Note: the PDK is modified. The flow below ran on IHP SG13G2 with a modified .lib file, in which the cells' delays, pin capacitances and power were randomly rescaled. The results are therefore not those of the original IHP SG13G2. The other PDK files (.lef, .gds, wire RC) are unchanged.

===== config.mk =====
export PLATFORM = ihp-sg13g2
export DESIGN_NAME = uart_bram_ctrl
export DESIGN_NICKNAME = d
export VERILOG_FILES = /design/src/rtl/uart_bram_ctrl.sv
export SDC_FILE = /design/constraint.sdc
export NUM_CORES = 1
export LEC_CHECK = 0
export ABC_AREA = 1
export BUFFER_PORTS_ARGS = -buffer_cell sg13g2_buf_4
export CORE_UTILIZATION = 58
export CTS_BUF_LIST = sg13g2_buf_2 sg13g2_buf_4 sg13g2_buf_8
export DETAILED_ROUTE_END_ITERATION = 10
export LIB_FILES = /design/modified/sg13g2_stdcell_typ_1p20V_25C.lib
export MAX_ROUTING_LAYER = Metal4
export PLACE_DENSITY = 0.82
export SYNTH_ARGS = -nofsm -noshare
export SYNTH_HDL_FRONTEND = slang
export SYNTH_SLANG_ARGS = --single-unit

===== constraint.sdc =====
create_clock -name clk -period 5.4 [get_ports clk]
set_clock_uncertainty 0.05 [all_clocks]
set_input_delay 0.81 -clock clk [delete_from_list [all_inputs] [get_ports clk]]
set_output_delay 0.81 -clock clk [all_outputs]
set_load 0.03 [all_outputs]

===== src/rtl/uart_bram_ctrl.sv =====
// uart_bram_ctrl: byte-stream command sequencer between a UART rx/tx pair
// and a single-port BRAM. 'W' frames write a block of bytes into the BRAM;
// 'R' frames read a block back out and send it byte by byte over UART.
module uart_bram_ctrl #(
    parameter int          ADDR_WIDTH     = 8,
    parameter int          TIMEOUT_CYCLES = 1_000_000,
    parameter logic [7:0]  CMD_WRITE      = 8'h57,
    parameter logic [7:0]  CMD_READ       = 8'h52
) (
    input  logic                  clk,
    input  logic                  rst,
    input  logic [7:0]            rx_data,
    input  logic                  rx_valid,
    output logic [7:0]            tx_data,
    output logic                  tx_send,
    input  logic                  tx_busy,
    output logic                  bram_en,
    output logic                  bram_we,
    output logic [ADDR_WIDTH-1:0] bram_addr,
    output logic [7:0]            bram_wdata,
    input  logic [7:0]            bram_rdata,
    output logic                  busy,
    output logic                  err
);

    localparam int TMO_W = $clog2(TIMEOUT_CYCLES + 1);

    typedef enum logic [3:0] {
        IDLE, GET_ADDR, GET_CNT, WR_DATA,
        RD_REQ, RD_LATCH, TX_SEND, TX_ACK, TX_WAIT
    } state_t;

    state_t                state_q, state_d;
    logic                  is_read_q, is_read_d;
    logic [ADDR_WIDTH-1:0] addr_q, addr_d;
    logic [8:0]            cnt_q, cnt_d;      // 9 bits so CNT=0 can hold 256
    logic [TMO_W-1:0]      tmo_q, tmo_d;
    logic [TMO_W-1:0]      tmo_next;
    logic                  tmo_hit;
    logic                  rd_phase;

    logic [7:0]            tx_data_d;
    logic                  tx_send_d;
    logic                  bram_en_d;
    logic                  bram_we_d;
    logic [ADDR_WIDTH-1:0] bram_addr_d;
    logic [7:0]            bram_wdata_d;
    logic                  err_d;

    assign busy     = (state_q != IDLE);
    assign tmo_next = tmo_q + 1'b1;
    assign tmo_hit  = (tmo_next == TMO_W'(TIMEOUT_CYCLES));
    assign rd_phase = state_q inside {RD_REQ, RD_LATCH, TX_SEND, TX_ACK, TX_WAIT};

    // Next-state and next-output logic; strobes are registered so every
    // output leaves the block straight from a flop.
    always_comb begin
        // NOTE: every signal gets a default before the case so no path
        // leaves one unassigned, which would otherwise infer a latch.
        state_d      = state_q;
        is_read_d    = is_read_q;
        addr_d       = addr_q;
        cnt_d        = cnt_q;
        tmo_d        = '0;
        tx_data_d    = tx_data;
        tx_send_d    = 1'b0;
        bram_en_d    = 1'b0;
        bram_we_d    = 1'b0;
        bram_addr_d  = bram_addr;
        bram_wdata_d = bram_wdata;
        err_d        = 1'b0;

        unique case (state_q)
            IDLE: begin
                if (rx_valid) begin
                    if (rx_data == CMD_WRITE) begin
                        is_read_d = 1'b0;
                        state_d   = GET_ADDR;
                    end else if (rx_data == CMD_READ) begin
                        is_read_d = 1'b1;
                        state_d   = GET_ADDR;
                    end else begin
                        err_d = 1'b1;
                    end
                end
            end
            GET_ADDR: begin
                if (rx_valid) begin
                    addr_d  = rx_data[ADDR_WIDTH-1:0];
                    state_d = GET_CNT;
                end else if (tmo_hit) begin
                    err_d   = 1'b1;
                    state_d = IDLE;
                end else begin
                    tmo_d = tmo_next;
                end
            end
            GET_CNT: begin
                if (rx_valid) begin
                    cnt_d = (rx_data == 8'h00) ? 9'd256 : {1'b0, rx_data};
                    if (is_read_q) begin
                        // Issue the first read as the FSM enters RD_REQ.
                        bram_en_d   = 1'b1;
                        bram_addr_d = addr_q;
                        state_d     = RD_REQ;
                    end else begin
                        state_d = WR_DATA;
                    end
                end else if (tmo_hit) begin
                    err_d   = 1'b1;
                    state_d = IDLE;
                end else begin
                    tmo_d = tmo_next;
                end
            end
            WR_DATA: begin
                // Stay here while the final write pulse is on the port so the
                // write strobe never appears outside this state.
                if (bram_we && cnt_q == 9'd0) begin
                    state_d = IDLE;
                end else if (rx_valid) begin
                    bram_en_d    = 1'b1;
                    bram_we_d    = 1'b1;
                    bram_addr_d  = addr_q;
                    bram_wdata_d = rx_data;
                    addr_d       = addr_q + 1'b1;
                    cnt_d        = cnt_q - 1'b1;
                end else if (tmo_hit) begin
                    err_d   = 1'b1;
                    state_d = IDLE;
                end else begin
                    tmo_d = tmo_next;
                end
            end
            RD_REQ: begin
                state_d = RD_LATCH;
            end
            RD_LATCH: begin
                tx_data_d = bram_rdata;
                state_d   = TX_SEND;
            end
            TX_SEND: begin
                // First cycle raises the strobe, the next one leaves with it.
                if (tx_send) begin
                    state_d = TX_ACK;
                end else if (!tx_busy) begin
                    tx_send_d = 1'b1;
                end
            end
            TX_ACK: begin
                if (tx_busy) begin
                    state_d = TX_WAIT;
                end
            end
            TX_WAIT: begin
                if (!tx_busy) begin
                    addr_d = addr_q + 1'b1;
                    cnt_d  = cnt_q - 1'b1;
                    if (cnt_q == 9'd1) begin
                        state_d = IDLE;
                    end else begin
                        bram_en_d   = 1'b1;
                        bram_addr_d = addr_q + 1'b1;
                        state_d     = RD_REQ;
                    end
                end
            end
            default: begin
                state_d = IDLE;
            end
        endcase

        // Bytes arriving during a read are dropped; the read carries on.
        if (rx_valid && rd_phase) begin
            err_d = 1'b1;
        end
    end

    // State, datapath and output registers.
    always_ff @(posedge clk or posedge rst) begin
        if (rst) begin
            state_q    <= IDLE;
            is_read_q  <= 1'b0;
            addr_q     <= '0;
            cnt_q      <= '0;
            tmo_q      <= '0;
            tx_data    <= '0;
            tx_send    <= 1'b0;
            bram_en    <= 1'b0;
            bram_we    <= 1'b0;
            bram_addr  <= '0;
            bram_wdata <= '0;
            err        <= 1'b0;
        end else begin
            // NOTE: non-blocking assignments so every flop samples the values
            // from before this edge, independent of statement order.
            state_q    <= state_d;
            is_read_q  <= is_read_d;
            addr_q     <= addr_d;
            cnt_q      <= cnt_d;
            tmo_q      <= tmo_d;
            tx_data    <= tx_data_d;
            tx_send    <= tx_send_d;
            bram_en    <= bram_en_d;
            bram_we    <= bram_we_d;
            bram_addr  <= bram_addr_d;
            bram_wdata <= bram_wdata_d;
            err        <= err_d;
        end
    end

endmodule


===== ihp-sg13g2_excerpts/config.mk =====
# From ihp-sg13g2/config.mk (excerpt)
# A value set with ?= is a default, which the design's own settings replace.
export DONT_USE_CELLS += \
sg13g2_lgcp_1 \
sg13g2_sighold \
sg13g2_slgcp_1 \
sg13g2_dfrbp_2
export IO_PLACER_V ?= Metal2
export IO_PLACER_H ?= Metal3
export CORE_MARGIN ?= 17.5
export PLACE_DENSITY ?= 0.65
export MIN_ROUTING_LAYER    ?= Metal2
export MAX_ROUTING_LAYER    ?= Metal5

===== ihp-sg13g2_excerpts/tech.lef =====
# From ihp-sg13g2/lef/sg13g2_tech.lef (excerpt)
LAYER Metal2
  TYPE ROUTING ;
  DIRECTION VERTICAL ;
  PITCH 0.48 ;
  WIDTH 0.20 ;
END Metal2
LAYER Metal3
  TYPE ROUTING ;
  DIRECTION HORIZONTAL ;
  PITCH 0.42 ;
  WIDTH 0.20 ;
END Metal3
LAYER Metal4
  TYPE ROUTING ;
  DIRECTION VERTICAL ;
  PITCH 0.48 ;
  WIDTH 0.20 ;
END Metal4
LAYER Metal5
  TYPE ROUTING ;
  DIRECTION HORIZONTAL ;
  PITCH 0.42 ;
  WIDTH 0.20 ;
END Metal5
# From ihp-sg13g2/lef/sg13g2_stdcell.lef (excerpt)
SITE CoreSite
  CLASS CORE ;
  SIZE 0.48 BY 3.78 ;
END CoreSite

===== ihp-sg13g2_excerpts/setRC.tcl =====
# From ihp-sg13g2/setRC.tcl (excerpt)
# kohm/um and pF/um, for estimates until the routed wires are extracted.
set_layer_rc -layer Metal2 -resistance 2.53519E-03 -capacitance 1.69121E-04
set_layer_rc -layer Metal3 -resistance 1.54329E-03 -capacitance 1.82832E-04
set_layer_rc -layer Metal4 -resistance 6.31424E-04 -capacitance 1.66454E-04
set_layer_rc -layer Metal5 -resistance 6.84051E-04 -capacitance 8.57431E-05
set_wire_rc -signal -resistance 2.07259E-03 -capacitance 1.73072E-04
set_wire_rc -clock -resistance 2.48603E-03 -capacitance 1.44812E-04

===== ihp-sg13g2_excerpts/modified/cells.lib =====
/* modified .lib: these are not the original PDK's values */
/* Excerpt of the modified library that the flow read. It holds, for a selection of cell families,
   the type with the most total area after synthesis (run 1). It also covers part of the worst setup
   path after synthesis (run 1). Some of that path's arcs have their delay table, with only the
   index points near the path's slews and loads. Of an arc's conditions, only those that set its
   delay on the path are kept. Further tables are examples, with their first few index points only.
   Other cells, attributes and tables are omitted. */
/* /design/modified/sg13g2_stdcell_typ_1p20V_25C.lib (modified) */
library (sg13g2_stdcell_typ_1p20V_25C) {
  delay_model : table_lookup;
  capacitive_load_unit (1,pf);
  leakage_power_unit : "1pW";
  time_unit : "1ns";
  voltage_unit : "1V";
  nom_voltage : 1.2;
  power_lut_template (POWER_7x7ds1) {
    variable_1 : input_transition_time;
    variable_2 : total_output_net_capacitance;
  }
  lu_table_template (TIMING_DELAY_7x7ds1) {
    variable_1 : input_net_transition;
    variable_2 : total_output_net_capacitance;
  }
  power_lut_template (passive_POWER_7x1ds1) {
    variable_1 : input_transition_time;
  }
  cell (sg13g2_a21oi_1) {
    area : 9.072;
    cell_leakage_power : 78.9891;
    pin (Y) {
      direction : "output";
      function : "!((A1*A2)+B1)";
      timing () {
        related_pin : "A1";
        timing_sense : negative_unate;
        timing_type : combinational;
        cell_fall (TIMING_DELAY_7x7ds1) {
          index_1 ("0.0186, 0.0966, 0.174");
          index_2 ("0.001, 0.0234");
          values ( \
            "0.0229026, 0.0778807", \
            "0.0398069, 0.102246", \
            "0.0503825, 0.123677" \
          );
        }
      }
      internal_power () {
        related_pin : "B1";
        rise_power (POWER_7x7ds1) {
          index_1 ("0.0186, 0.0966");
          index_2 ("0.001, 0.0234");
          values ( \
            "0.00328512, 0.00394057", \
            "0.00319805, 0.00357601" \
          );
        }
      }
    }
    pin (A1) {
      direction : "input";
      capacitance : 0.00352629;
    }
    pin (A2) {
      direction : "input";
      capacitance : 0.0035679;
    }
    pin (B1) {
      direction : "input";
      capacitance : 0.0033676;
    }
  }
  cell (sg13g2_and2_1) {
    area : 9.072;
    cell_leakage_power : 55.044;
    pin (X) {
      direction : "output";
      function : "(A*B)";
      timing () {
        related_pin : "A";
        timing_sense : positive_unate;
        timing_type : combinational;
        cell_rise (TIMING_DELAY_7x7ds1) {
          index_1 ("0.0186, 0.0966, 0.174");
          index_2 ("0.001, 0.0234, 0.039");
          values ( \
            "0.0716013, 0.145889, 0.193088", \
            "0.106366, 0.181705, 0.228822", \
            "0.12918, 0.205411, 0.252772" \
          );
        }
      }
    }
    pin (A) {
      direction : "input";
      capacitance : 0.00284767;
    }
    pin (B) {
      direction : "input";
      capacitance : 0.00284045;
    }
  }
  cell (sg13g2_buf_1) {
    area : 7.2576;
    cell_leakage_power : 71.7061;
    pin (X) {
      direction : "output";
      function : "A";
      timing () {
        related_pin : "A";
        timing_sense : positive_unate;
        timing_type : combinational;
        cell_rise (TIMING_DELAY_7x7ds1) {
          index_1 ("0.0186, 0.0966");
          index_2 ("0.001, 0.0234");
          values ( \
            "0.0337966, 0.0784142", \
            "0.0564225, 0.101475" \
          );
        }
      }
    }
    pin (A) {
      direction : "input";
      capacitance : 0.00287451;
    }
  }
  cell (sg13g2_dfrbpq_1) {
    area : 48.9888;
    cell_leakage_power : 265.468;
    pin (Q) {
      direction : "output";
      function : "IQ";
      timing () {
        related_pin : "CLK";
        timing_sense : non_unate;
        timing_type : rising_edge;
        cell_rise (TIMING_DELAY_7x7ds1) {
          index_1 ("0.0186, 0.0966, 0.174");
          index_2 ("0.001, 0.0234");
          values ( \
            "0.157875, 0.223772", \
            "0.195822, 0.262299", \
            "0.221748, 0.288102" \
          );
        }
      }
    }
    pin (CLK) {
      direction : "input";
      capacitance : 0.00379446;
      internal_power () {
        rise_power (passive_POWER_7x1ds1) {
          index_1 ("0.0186, 0.0966");
          values ( \
            "0.0149132, 0.0143917" \
          );
        }
      }
    }
    pin (D) {
      direction : "input";
      capacitance : 0.00194488;
    }
    pin (RESET_B) {
      direction : "input";
      capacitance : 0.00696872;
    }
    ff (IQ,IQN) {
      clear : "RESET_B'";
      clocked_on : "CLK";
      next_state : "D";
    }
  }
  cell (sg13g2_inv_1) {
    area : 5.4432;
    cell_leakage_power : 23.9412;
    pin (Y) {
      direction : "output";
      function : "!(A)";
      timing () {
        related_pin : "A";
        timing_sense : negative_unate;
        timing_type : combinational;
        cell_rise (TIMING_DELAY_7x7ds1) {
          index_1 ("0.0186, 0.0966");
          index_2 ("0.001, 0.0234, 0.039");
          values ( \
            "0.0224155, 0.0925376, 0.139669", \
            "0.0434184, 0.138843, 0.187853" \
          );
        }
      }
    }
    pin (A) {
      direction : "input";
      capacitance : 0.0026954;
    }
  }
  cell (sg13g2_mux2_1) {
    area : 18.144;
    cell_leakage_power : 189.681;
    pin (X) {
      direction : "output";
      function : "(!S*A0)+(S*A1)";
      timing () {
        related_pin : "A0";
        timing_sense : positive_unate;
        timing_type : combinational;
        cell_rise (TIMING_DELAY_7x7ds1) {
          index_1 ("0.0186, 0.0966, 0.174");
          index_2 ("0.001, 0.0234");
          values ( \
            "0.080873, 0.153164", \
            "0.117227, 0.189858", \
            "0.141965, 0.215511" \
          );
        }
      }
    }
    pin (A0) {
      direction : "input";
      capacitance : 0.00278055;
    }
    pin (A1) {
      direction : "input";
      capacitance : 0.00288461;
    }
    pin (S) {
      direction : "input";
      capacitance : 0.00505031;
    }
  }
  cell (sg13g2_nand2_1) {
    area : 7.2576;
    cell_leakage_power : 47.1224;
    pin (Y) {
      direction : "output";
      function : "!(A*B)";
    }
    pin (A) {
      direction : "input";
      capacitance : 0.00282821;
    }
    pin (B) {
      direction : "input";
      capacitance : 0.00291856;
    }
  }
  cell (sg13g2_nand3_1) {
    area : 9.072;
    pin (Y) {
      direction : "output";
      function : "!(A*B*C)";
      timing () {
        related_pin : "C";
        timing_sense : negative_unate;
        timing_type : combinational;
        cell_fall (TIMING_DELAY_7x7ds1) {
          index_1 ("0.0186, 0.0966");
          index_2 ("0.001, 0.0234");
          values ( \
            "0.0548651, 0.184812", \
            "0.0795772, 0.214812" \
          );
        }
      }
    }
    pin (A) {
      direction : "input";
      capacitance : 0.00282217;
    }
    pin (B) {
      direction : "input";
      capacitance : 0.0029493;
    }
    pin (C) {
      direction : "input";
      capacitance : 0.00291959;
    }
  }
  cell (sg13g2_nand3b_1) {
    area : 12.7008;
    pin (Y) {
      direction : "output";
      function : "!(!A_N*B*C)";
      timing () {
        related_pin : "B";
        timing_sense : negative_unate;
        timing_type : combinational;
        cell_fall (TIMING_DELAY_7x7ds1) {
          index_1 ("0.0186, 0.0966, 0.174");
          index_2 ("0.001, 0.0234");
          values ( \
            "0.0539822, 0.184723", \
            "0.0777868, 0.216901", \
            "0.0940953, 0.246758" \
          );
        }
      }
    }
    pin (A_N) {
      direction : "input";
      capacitance : 0.00217811;
    }
    pin (B) {
      direction : "input";
      capacitance : 0.00291363;
    }
    pin (C) {
      direction : "input";
      capacitance : 0.00293004;
    }
  }
  cell (sg13g2_nor2_1) {
    area : 7.2576;
    cell_leakage_power : 63.0219;
    pin (Y) {
      direction : "output";
      function : "!(A+B)";
      internal_power () {
        related_pin : "B";
        rise_power (POWER_7x7ds1) {
          index_1 ("0.0186, 0.0966, 0.174");
          index_2 ("0.001, 0.0234, 0.039");
          values ( \
            "0.00244761, 0.00290542, 0.00290816", \
            "0.00235621, 0.00262787, 0.00266679", \
            "0.00252505, 0.00260363, 0.0026245" \
          );
        }
      }
    }
    pin (A) {
      direction : "input";
      capacitance : 0.00285824;
    }
    pin (B) {
      direction : "input";
      capacitance : 0.00274392;
    }
  }
  cell (sg13g2_nor2b_1) {
    area : 9.072;
    pin (Y) {
      direction : "output";
      function : "!(A+!B_N)";
      timing () {
        related_pin : "B_N";
        timing_sense : positive_unate;
        timing_type : combinational;
        cell_rise (TIMING_DELAY_7x7ds1) {
          index_1 ("0.0186, 0.0966");
          index_2 ("0.001, 0.0234, 0.039");
          values ( \
            "0.0488856, 0.138175, 0.199236", \
            "0.0716917, 0.16115, 0.222398" \
          );
        }
      }
    }
    pin (A) {
      direction : "input";
      capacitance : 0.00274807;
    }
    pin (B_N) {
      direction : "input";
      capacitance : 0.00212997;
    }
  }
  cell (sg13g2_nor3_1) {
    area : 9.072;
    pin (Y) {
      direction : "output";
      function : "!(A+B+C)";
      timing () {
        related_pin : "C";
        timing_sense : negative_unate;
        timing_type : combinational;
        cell_rise (TIMING_DELAY_7x7ds1) {
          index_1 ("0.0186, 0.0966");
          index_2 ("0.001, 0.0234");
          values ( \
            "0.0373796, 0.174014", \
            "0.054351, 0.194018" \
          );
        }
      }
    }
    pin (A) {
      direction : "input";
      capacitance : 0.00283032;
    }
    pin (B) {
      direction : "input";
      capacitance : 0.00284092;
    }
    pin (C) {
      direction : "input";
      capacitance : 0.00272483;
    }
  }
  cell (sg13g2_o21ai_1) {
    area : 9.072;
    cell_leakage_power : 81.0496;
    pin (Y) {
      direction : "output";
      function : "!((A1+A2)*B1)";
      timing () {
        related_pin : "B1";
        timing_sense : negative_unate;
        timing_type : combinational;
        when : "(!A1 * A2)";
        cell_fall (TIMING_DELAY_7x7ds1) {
          index_1 ("0.0186, 0.0966");
          index_2 ("0.001, 0.0234");
          values ( \
            "0.0274793, 0.112879", \
            "0.0461868, 0.148415" \
          );
        }
      }
    }
    pin (A1) {
      direction : "input";
      capacitance : 0.00384357;
    }
    pin (A2) {
      direction : "input";
      capacitance : 0.00380828;
    }
    pin (B1) {
      direction : "input";
      capacitance : 0.00365898;
    }
  }
  cell (sg13g2_xnor2_1) {
    area : 14.5152;
    cell_leakage_power : 144.128;
    pin (Y) {
      direction : "output";
      function : "!(A^B)";
      timing () {
        related_pin : "A";
        timing_sense : non_unate;
        timing_type : combinational;
        cell_rise (TIMING_DELAY_7x7ds1) {
          index_1 ("0.0186, 0.0966, 0.174");
          index_2 ("0.001, 0.0234");
          values ( \
            "0.0402531, 0.137947", \
            "0.060634, 0.161751", \
            "0.0732949, 0.182312" \
          );
        }
      }
    }
    pin (A) {
      direction : "input";
      capacitance : 0.00550935;
    }
    pin (B) {
      direction : "input";
      capacitance : 0.00498654;
    }
  }
}

The following results are with the modified .lib, not the original.
**Cells and area after synthesis (run 1), for the excerpt's cell types**

Instances and area:

| library cell | number | area (um^2) |
|---|---|---|
| dfrbpq_1 | 70 | 3429.2 |
| nor2_1 | 93 | 675.0 |
| a21oi_1 | 67 | 607.8 |
| inv_1 | 60 | 326.6 |
| nor3_1 | 25 | 226.8 |
| nand2_1 | 26 | 188.7 |
| xnor2_1 | 13 | 188.7 |
| mux2_1 | 9 | 163.3 |
| nor2b_1 | 13 | 117.9 |
| nand3_1 | 7 | 63.5 |
| o21ai_1 | 6 | 54.4 |
| buf_1 | 7 | 50.8 |
| and2_1 | 4 | 36.3 |
| nand3b_1 | 1 | 12.7 |
| types not in the excerpt (11) | 36 | 471.7 |
| all cells | 437 | 6613.4 |

**Slew, load and delay along the worst setup path after synthesis (run 1)**

Ideal clock, no wire load.

- Path kind: input to register
- Arrival at the input port: 0.8100 ns

Arcs:

| library cell | arc | edges | input transition (ns) | fanout | load capacitance (pF) | cell delay (ns) |
|---|---|---|---|---|---|---|
| inv_1 | A -> Y | fall -> rise | 0.0000 | 3 | 0.0094 | 0.0413 |
| nand3_1 | C -> Y | rise -> fall | 0.0460 | 1 | 0.0026 | 0.0733 |
| nor3_1 | C -> Y | fall -> rise | 0.0492 | 2 | 0.0066 | 0.0786 |
| o21ai_1 | B1 -> Y | rise -> fall | 0.0848 | 2 | 0.0053 | 0.0625 |
| inv_1 | A -> Y | fall -> rise | 0.0488 | 1 | 0.0028 | 0.0370 |
| nor2_1 | B -> Y | rise -> fall | 0.0284 | 2 | 0.0053 | 0.0239 |
| inv_1 | A -> Y | fall -> rise | 0.0368 | 2 | 0.0059 | 0.0439 |
| nand3b_1 | B -> Y | rise -> fall | 0.0386 | 1 | 0.0029 | 0.0712 |
| nor2_1 | A -> Y | fall -> rise | 0.0515 | 3 | 0.0084 | 0.0653 |
| inv_1 | A -> Y | rise -> fall | 0.0644 | 4 | 0.0118 | 0.0699 |
| nor4_1 | D -> Y | fall -> rise | 0.0546 | 1 | 0.0022 | 0.0656 |
| nor2b_1 | B_N -> Y | rise -> rise | 0.0701 | 1 | 0.0035 | 0.0739 |
| a21oi_1 | A1 -> Y | rise -> fall | 0.0329 | 1 | 0.0020 | 0.0284 |

- Data arrival time: 1.5449 ns
- Data required time: 5.2309 ns
- Slack: 3.6861 ns

The following results are with the modified .lib, not the original.
==> flow_summary_export.csv, run 1 <==
group,metric,value,unit
run_status,outcome,"finished with violations",
run_status,violations,"max-fanout violations",
pwr,p_comb_share,30.8,%
place,dpl.hpwl,9150,um
timing,worst_slack,3.57,ns
pwr,p_per_area,367,mW/mm2
drt,detail-route-antenna-nets,0,
clock_tree,cts_setup_buffers,0,
global_route,grt_pass1_vias,3155,
setup_path,cp.required,5.47,ns
floorplanning,row_count,27,
global_route,grt_overflow,0,
drt,wl_metal3,4680,um
clock_tree,cts_tree,"built",
timing,period_minus_slack,1.83,ns
clock_tree,htree_levels,4,
logic_synthesis,ys_types,25,
pwr,p_sw_share,23.9,%
logic_synthesis,synthSimpleGateAreaFrac,24.7,%
drt,drcViolationCount,0,
floorplanning,pin_count,49,
global_route,grt_max_degree,17,
clock_tree,cts_hold_buf,0,
layout,fill_cells,497,
logic_synthesis,synthMuxAreaShare,2.47,%
pwr,clkPwrFrac,21.9,%
clock_tree,clk_latency,0.24,ns
worst_hold_path,hold_class,"flop to flop",
place,pre_cts_ws,3.35,ns
drt,vias,3057,
timing,drv_fanout,1,
pwr,power_frac_seq,47.2,%
timing,rsz0062_at_grt,"false",
pwr,switchingPower,0.000694,W
clock_tree,cts_root_buf,"buf_4",
logic_synthesis,avgSynthCellArea,15.1,um2
drt,viasPerCell,5.80,
floorplanning,dieWidth,142,um
logic_synthesis,ys.warnings.count,1,
global_route,antenna_found_initial,0,
drt,routed_wl,11400,um
layout,final_cell_mix,"93 x nor2_1, 70 x dfrbpq_1, 67 x a21oi_1",
drt,dr.pass1.iters,4,
logic_synthesis,ys_seq_elements,70,
timing,tightest_slew,0.452,ns
clock_tree,post_cts_resized,0,
layout,layout.nets,539,
place,gp_congestion,0.643,
timing,slew_violations,0,
floorplanning,die_area,0.0201,mm2
drt,drt_iter0_drc,225,
clock_tree,clock_path_buffers,2,
setup_path,critical_path.max_fanout,8,
global_route,grt_use_total,11.5,%
logic_synthesis,postSynthCellCount,437,
floorplanning,start_util,61.1,%
clock_tree,cts_buffers,17,
drt,wire_per_inst,21.6,um
floorplanning,fp.dieH,142,um
layout,diodes,0,
layout,layout_commonest_cell,"nor2_1",
setup_path,end_kind,"flop",
pwr,p_int,0.00221,W
floorplanning,tap_cells,0,
layout,drive_gt1_share,18.0,%
place,portBuffers,48,
timing,setup_tns,0,ns
run,drv_cap,0,
timing,finalCritPeriodShare,34.0,%
floorplanning,core_area,0.0108,mm2
logic_synthesis,synthXorXnorAreaFrac,3.51,%
drt,metal2_length,6350,um
logic_synthesis,synth_comb_area_leader,"simple AND/OR/NAND/NOR gates",
clock_tree,clkTransAtPathRegs,0.02,ns
logic_synthesis,synth_area,0.00661,mm2
timing,finalSetupViolCount,0,
setup_path,cp.arrival,1.90,ns
clock_tree,cts_sinks,70,
setup_path,cp-start-kind,"primary input",
global_route,grt_pass1_wl,19000,um
logic_synthesis,synth_compound_area_share,11.1,%
pwr,peakVddDrop,4220,uV
timing,relSlewSlack,82.0,%
logic_synthesis,synth.net_count,457,
logic_synthesis,ys_seq_area_share,51.9,%
drt,wl_metal4,360,um
timing,hold_viol,0,
timing,max_freq,545,MHz
pwr,leakagePower,161,nW
setup_path,crit_type,"primary input to flop",
layout,area_delta_synth_final,19.5,%
## layer usage
layer	share of wire (%)	up-vias	track usage, %
Metal1	-	1652	-
Metal4	3.2	0	0.394
Metal2	56	1357	21.9
Metal3	41	48	12.0
Metal5	0	-	-
## critical path, cell delays in order
cell,delay [ns]
buf_4,0.05
inv_1,0.10
a22oi_1,0.08
and2_1,0.11
nand2_1,0.17
inv_1,0.21
nand2_1,0.12
inv_2,0.07
buf_1,0.10
nor2_1,0.04
a21oi_1,0.04
## power groups by stage
stage          Combinational [W]  Sequential [W]  Clock (W)
2_1_floorplan           0.000498         0.00144          0
3_3_place_gp            0.000874         0.00137          0
3_5_place_dp            0.000893         0.00138          0
4_1_cts                 0.000898         0.00137   0.000644
5_1_grt                 0.000971         0.00139   0.000669
6_report                0.000895         0.00137   0.000636
## worst paths after layout
| kind | start | slack, ns | depth (start not counted) | end |
|---|---|---|---|---|
| min in group asynchronous | rst | 0.85 | 2 | tmo_q[3] |
| worst min-delay path | tmo_q[0] | 0.22 | 1 | tmo_q[0] |
| worst max-delay path | rx_valid | 3.57 | 11 | bram_addr[6] |
| worst max register to register | cnt_q[0] | 3.70 | 16 | bram_addr[7] |
| max in group asynchronous | rst | 3.77 | 6 | bram_wdata[1] |
| worst min register to register | tmo_q[0] | 0.22 | 1 | tmo_q[0] |
## cell families (layout without fill, tap and decap cells)
family,after synthesis,count (layout)
muxes,9,9
DFF,70,70
buffers and inverters,72,162
xor gates and xnor gates,16,16
AOI/OAI and AO/OA,79,79
and+or+nand+nor,191,191
## metrics by stage
step	cell area (um2)	utilization, %	hold slack, ns	instances	total power, W
after global placement	7420	68.5	0.205	500	0.00225
after detailed placement	7420	68.5	0.213	500	0.00227
after global routing	7900	73.0	0.230	527	0.00303
after CTS	7900	73.0	0.220	527	0.00291
final	7900	73.0	0.220	527	0.00290
after floorplan	6610	-	0.195	437	0.00194
## area by class of cell
| cell class | instances | area, um2 | share of cell area [%] |
|---|---|---|---|
| clock buffers | 27 | 483 | 6.11 |
| multi-input cells | 295 | 2770 | 35.0 |
| flip-flops and latches | 70 | 3430 | 43.4 |
| repair buffers | 71 | 864 | 10.9 |
| inverters | 64 | 356 | 4.50 |
## flip-flops by register name, summed over array words and instances, names as in the netlist
register    flops
is_read_q       1
bram_we         1
bram_en         1
bram_wdata      8
tx_send         1
err             1
tx_data         8
addr_q          8
state_q         4
cnt_q           9
tmo_q          20
bram_addr       8
## cell usage after synthesis, drive strengths merged
cell	n	share of area [%]
nand4	1	0.16
nor2b	13	1.8
nand2	32	3.8
xnor2	13	2.9
o21ai	6	0.82
a22oi	2	0.33
and2	4	0.55
nand3	7	0.96
a21oi	67	9.2
nor2	93	10
mux2	9	2.5
xor2	3	0.66
buf	8	0.91
dfrbpq	70	52
nor4	9	2.1
nor3	31	4.9
a221oi	1	0.22
nand3b	1	0.19
inv	64	5.4
a21o	3	0.58
Power figures use the tool's default switching activity.
==> run 2: changes to the inputs <==
==> constraint.sdc (replaced) <==
create_clock -name clk -period 1.8 [get_ports clk]
set_clock_uncertainty 0.05 [all_clocks]
set_input_delay 0.27 -clock clk [delete_from_list [all_inputs] [get_ports clk]]
set_output_delay 0.27 -clock clk [all_outputs]
set_load 0.03 [all_outputs]
The following results are with the modified .lib, not the original.
==> flow_summary_export.csv, run 2 (same netlist as run 1, synthesis figures left out) <==
group,metric,value,unit
floorplanning,die_area,0.0201,mm2
floorplanning,dieWidth,142,um
drt,routed_wl,11900,um
global_route,grt_util_metal4,0.116,%
setup_path,cpLargestDelayFamily,"simple AND/OR/NAND/NOR gates",
pwr,switchingPower,0.00211,W
pwr,leakagePower,158,nW
drt,drt_iter0_drc,148,
timing,finalCritPeriodShare,90.2,%
layout,layout.nets,543,
clock_tree,htree_levels,4,
floorplanning,start_util,61.1,%
layout,top_regs,"tmo_q (20), cnt_q (9)",
setup_path,cp_slowest_cell,"dfrbpq_1",
timing,relSlewSlack,92.0,%
timing,slew_violations,0,
floorplanning,core_area,0.0108,mm2
pwr,p_sw_share,24.2,%
run_status,violations,"max-fanout violations",
timing,setup_tns,0,ns
timing,rsz0062_at_grt,"false",
pwr,clkPwrFrac,21.9,%
layout,largest_reg_flops,20,
pwr,peakVddDrop,10900,uV
global_route,grt_overflow,0,
timing,hold_ws,0.0845,ns
setup_path,path_cells,"nand2_2 > nor4_2 > nand3_1 > nor4_2 > nand2_2 > nor4_2 > nand2_2 > nor4_2 > nor3_2 > nand2_2 > nand2_2 > nor3_1",
clock_tree,cts_setup_buffers,0,
layout,area_delta_synth_final,19.9,%
global_route,grt_busiest_layer,"Metal2",
setup_path,cp-start-kind,"flop",
layout,diodes,0,
setup_path,cp.required,1.86,ns
timing,worst_slack,0.177,ns
run_status,outcome,"finished with violations",
clock_tree,cts_hold_buf,0,
pwr,total_power,0.00874,W
floorplanning,tap_cells,0,
setup_path,crit_path_frequent_cell,"nand2_2",
pwr,p_int,0.00663,W
drt,viasPerCell,5.91,
timing,hold_viol,0,
floorplanning,fp.dieH,142,um
pwr,power_frac_seq,47.1,%
global_route,antenna_found_initial,0,
setup_path,end_kind,"flop",
clock_tree,cts_sinks,70,
layout,layout_commonest_cell,"nor2_1",
setup_path,cp.arrival,1.69,ns
clock_tree,post_cts_resized,0,
global_route,use_metal2,23.4,%
pwr,p_per_area,1100,mW/mm2
setup_path,critPathBufInv,0,
worst_hold_path,hold_class,"primary input to flop",
place,dpl.hpwl,9400,um
clock_tree,clk_latency,0.24,ns
global_route,grt_pass1_wl,19900,um
run,drv_cap,0,
layout,largest-register,"tmo_q",
timing,drv_fanout,1,
drt,dr.pass1.iters,4,
layout,final_cell_mix,"93 x nor2_1, 70 x dfrbpq_1, 67 x a21oi_1",
setup_path,crit_type,"flop to flop",
global_route,use_metal3,12.8,%
floorplanning,pin_count,49,
global_route,grt_max_degree,17,
drt,detail-route-antenna-nets,0,
clock_tree,cts_buffers,17,
drt,wire_per_inst,22.5,um
setup_path,critical_path.max_fanout,6,
clock_tree,clkTransAtPathRegs,0.02,ns
timing,tightest_slew,0.201,ns
timing,finalSetupViolCount,0,
clock_tree,cts_root_buf,"buf_4",
global_route,grt_use_total,12.2,%
drt,drcViolationCount,0,
global_route,grt_pass1_vias,3185,
setup_path,cp_slowest_stage_delay,0.20,ns
place,portBuffers,48,
place,pre_cts_ws,0.209,ns
layout,drive_gt1_share,18.3,%
floorplanning,row_count,27,
drt,vias,3140,
place,gp_congestion,0.640,
timing,max_freq,616,MHz
timing,period_minus_slack,1.62,ns
clock_tree,cts_tree,"built",
pwr,p_comb_share,31.0,%
clock_tree,clock_path_buffers,2,
-- run 2: cell count changes in the layout (fill, tap and decap cells not counted), sizes merged --
| cell | delta |
|---|---|
| buf | +4 |
-- run 2: layer usage --
layer,vias up,routed length [um]
Metal3,72,4980
Metal4,0,416
Metal1,1659,-
Metal5,-,0
Metal2,1409,6530
-- run 2: power groups by stage --
| stage | sequential, W | combinational, W | clock, W |
|---|---|---|---|
| 2_1_floorplan | 0.00432 | 0.00149 | 0 |
| 3_3_place_gp | 0.00411 | 0.00264 | 0 |
| 3_5_place_dp | 0.00413 | 0.00268 | 0 |
| 4_1_cts | 0.00412 | 0.00272 | 0.00193 |
| 5_1_grt | 0.00416 | 0.00296 | 0.00201 |
| 6_report | 0.00412 | 0.00271 | 0.00192 |
-- run 2: final timing paths --
| check | slack [ns] | startpoint | endpoint | depth (start not counted) |
|---|---|---|---|---|
| setup / recovery | 0.18 | tmo_q[0] | tmo_q[17] | 12 |
| hold / removal | 0.08 | tx_busy | tx_send | 2 |
| min in group asynchronous | 0.22 | rst | tx_data[7] | 2 |
| hold reg to reg | 0.22 | cnt_q[6] | cnt_q[6] | 2 |
| max in group asynchronous | 1.06 | rst | tx_send | 4 |
| setup reg to reg | 0.18 | tmo_q[0] | tmo_q[17] | 12 |
-- run 2: per-stage QoR --
stage / area [um2] / std cells / util [%]
final: 7930 / 531 / 73.3
after CTS: 7930 / 531 / 73.3
after detailed placement: 7450 / 504 / 68.8
after floorplan: 6620 / 437 / -
after global routing: 7930 / 531 / 73.3
after global placement: 7450 / 504 / 68.8
-- run 2: area by class of cell --
cell class,instances,area (um2)
inverters,64,359
repair buffers,75,893
clock buffers,27,483
flip-flops and latches,70,3430
fillers,498,2890
multi-input cells,295,2770
==> run 3: changes to the inputs <==
==> constraint.sdc (replaced) <==
create_clock -name clk -period 1.5 [get_ports clk]
set_clock_uncertainty 0.05 [all_clocks]
set_input_delay 0.225 -clock clk [delete_from_list [all_inputs] [get_ports clk]]
set_output_delay 0.225 -clock clk [all_outputs]
set_load 0.03 [all_outputs]
The following results are with the modified .lib, not the original.
==> flow_summary_export.csv, run 3 (same netlist as run 1, synthesis figures left out) <==
group,metric,value,unit
run_status,outcome,"finished with violations",
run_status,violations,"max-fanout violations, negative setup slack",
global_route,grt_pass1_vias,3220,
setup_path,critical_path.max_fanout,6,
drt,routed_wl,12000,um
setup_path,cp_slowest_stage_delay,0.19,ns
global_route,use_metal3,12.5,%
clock_tree,cts_root_buf,"buf_4",
setup_path,cp_slowest_cell,"dfrbpq_2",
floorplanning,row_count,27,
layout,regArea,0.00343,mm2
clock_tree,clk_latency,0.24,ns
layout,diodes,0,
global_route,grt_pass1_wl,19600,um
timing,drv_fanout,1,
place,dpl.hpwl,9260,um
setup_path,r2r_start,"tmo_q[0]",
layout,layout_commonest_cell,"nor2_1",
drt,detail-route-antenna-nets,0,
layout,stdcell_count,545,
floorplanning,core_area,0.0108,mm2
timing,period_minus_slack,1.58,ns
layout,drive_gt1_share,21.7,%
setup_path,ff2ff_setup_slack,-0.08,ns
timing,hold_viol,0,
floorplanning,die_area,0.0201,mm2
place,pre_cts_ws,0.0159,ns
place,gp_congestion,0.658,
drt,viasPerCell,5.93,
layout,largest-register,"tmo_q",
worst_hold_path,worstHoldPathCells,2,
clock_tree,cts_tree,"built",
clock_tree,htree_levels,4,
timing,worst_slack,-0.0765,ns
drt,drt_iter0_drc,266,
worst_hold_path,holdPathEnd,"tx_send",
floorplanning,tap_cells,0,
pwr,leakagePower,150,nW
global_route,grt_util_metal4,0.208,%
drt,drcViolationCount,0,
timing,finalCritPeriodShare,105,%
worst_hold_path,hold_class,"primary input to flop",
pwr,p_per_area,1310,mW/mm2
drt,vias,3234,
global_route,grt_use_total,11.9,%
drt,wire_per_inst,21.9,um
setup_path,timing.rr.end,"tmo_q[14]",
layout,area_delta_synth_final,22.4,%
setup_path,crit_type,"flop to flop",
timing,rsz0062_at_grt,"true",
worst_hold_path,hp-start,"tx_busy",
pwr,total_power,0.0106,W
global_route,use_metal2,22.7,%
setup_path,end_kind,"flop",
setup_path,cp-start-kind,"flop",
setup_path,path_cells,"nand2_2 > nor4_2 > nand3_1 > nor4_2 > nand2_2 > buf_2 > xnor2_1 > nand2_2 > nor3_2 > nand2_2 > nor3_2 > nand2_2 > nand2_2 > buf_1 > nor2b_1",
global_route,grt_overflow,0,
pwr,peakVddDrop,10600,uV
global_route,antenna_found_initial,0,
layout,largest_reg_flops,20,
timing,max_freq,634,MHz
clock_tree,cts_buffers,17,
place,placed_cells,512,
floorplanning,pin_count,49,
setup_path,reg2regPathDepth,15,
place,portBuffers,48,
floorplanning,fp.dieH,142,um
clock_tree,clock_path_buffers,2,
timing,finalSetupViolCount,10,
layout,final_cell_mix,"89 x nor2_1, 69 x dfrbpq_1, 66 x a21oi_1",
global_route,grt_busiest_layer,"Metal2",
clock_tree,cts_hold_buf,0,
clock_tree,clkTransAtPathRegs,0.02,ns
setup_path,cp.arrival,1.65,ns
setup_path,crit_path_frequent_cell,"nand2_2",
layout,layout.nets,557,
layout,fill_cells,500,
layout,multi_input_area,0.00281,mm2
floorplanning,dieWidth,142,um
floorplanning,start_util,61.1,%
timing,setup_tns,-0.437,ns
timing,relSlewSlack,91.4,%
layout,top_regs,"tmo_q (20), cnt_q (9)",
run,drv_cap,0,
drt,dr.pass1.iters,4,
global_route,grt_max_degree,17,
clock_tree,cts_sinks,70,
timing,slew_violations,0,
setup_path,cp.required,1.57,ns
timing,tightest_slew,0.216,ns
==> run 3: changes by cell type in the layout (fill, tap and decap cells not counted), moves of 4 or more <==
cell | before | now
buf_1 | 27 | 34
buf_2 | 10 | 16
nand2_1 | 26 | 21
nand2_2 | 6 | 11
nor2_1 | 93 | 89
nor2_2 | 0 | 4
==> run 3: final cells by class <==
class / count / area share (%)
timing repair buffer: 89 / 12.5
sequential: 70 / 42.4
multi-input combinational: 295 / 34.7
inverter: 64 / 4.48
clock buffer: 27 / 5.96
==> run 3: how the worst max path moves through the flow <==
stage	endpoint	depth (start not counted)	slack, ns	startpoint
after floorplan	addr_q[0]	1	0.1	rst
after global placement	state_q[0]	16	0.06	cnt_q[0]
after detailed placement	tmo_q[9]	12	0.02	tmo_q[0]
after CTS	tmo_q[9]	12	-0.01	tmo_q[0]
after global routing	tmo_q[14]	15	-0.18	tmo_q[0]
final	tmo_q[14]	15	-0.08	tmo_q[0]
==> run 3: power by group <==
part | internal [W] | switching [W] | total [W]
Clock | 0.00167 | 0.000625 | 0.00229
Sequential | 0.00465 | 0.000277 | 0.00493
Combinational | 0.00175 | 0.00163 | 0.00338
Total | 0.00806 | 0.00253 | 0.0106
==> run 3: per-layer routing <==
metal   part of all wire, %  wire [um]
Metal2                   55       6550
Metal3                   41       4950
Metal4                  3.8        451
Metal5                    0          0
==> run 3: through the flow <==
step,hold slack [ns],instance area (um2),utilization (%)
2_1_floorplan,0.195,6620,-
6_report,0.0460,8100,74.8
4_1_cts,0.0348,8000,73.9
5_1_grt,0.0234,8100,74.8
3_5_place_dp,0.213,7520,69.4
3_3_place_gp,0.204,7520,69.4
==> run 3: timing repair <==
action	CTS	global route
gates resized for setup	1	18
endpoints found under the setup margin	2	40
setup buffers	0	6
pin swaps	0	12
==> run 3: worst max-delay path, delay by kind of cell (launching register included) <==
| family | cells | cell delay, ns |
|---|---|---|
| buf+inv | 2 | 0.13 |
| xor+xnor | 1 | 0.09 |
| simple gates | 12 | 1.02 |
| flops | 1 | 0.19 |
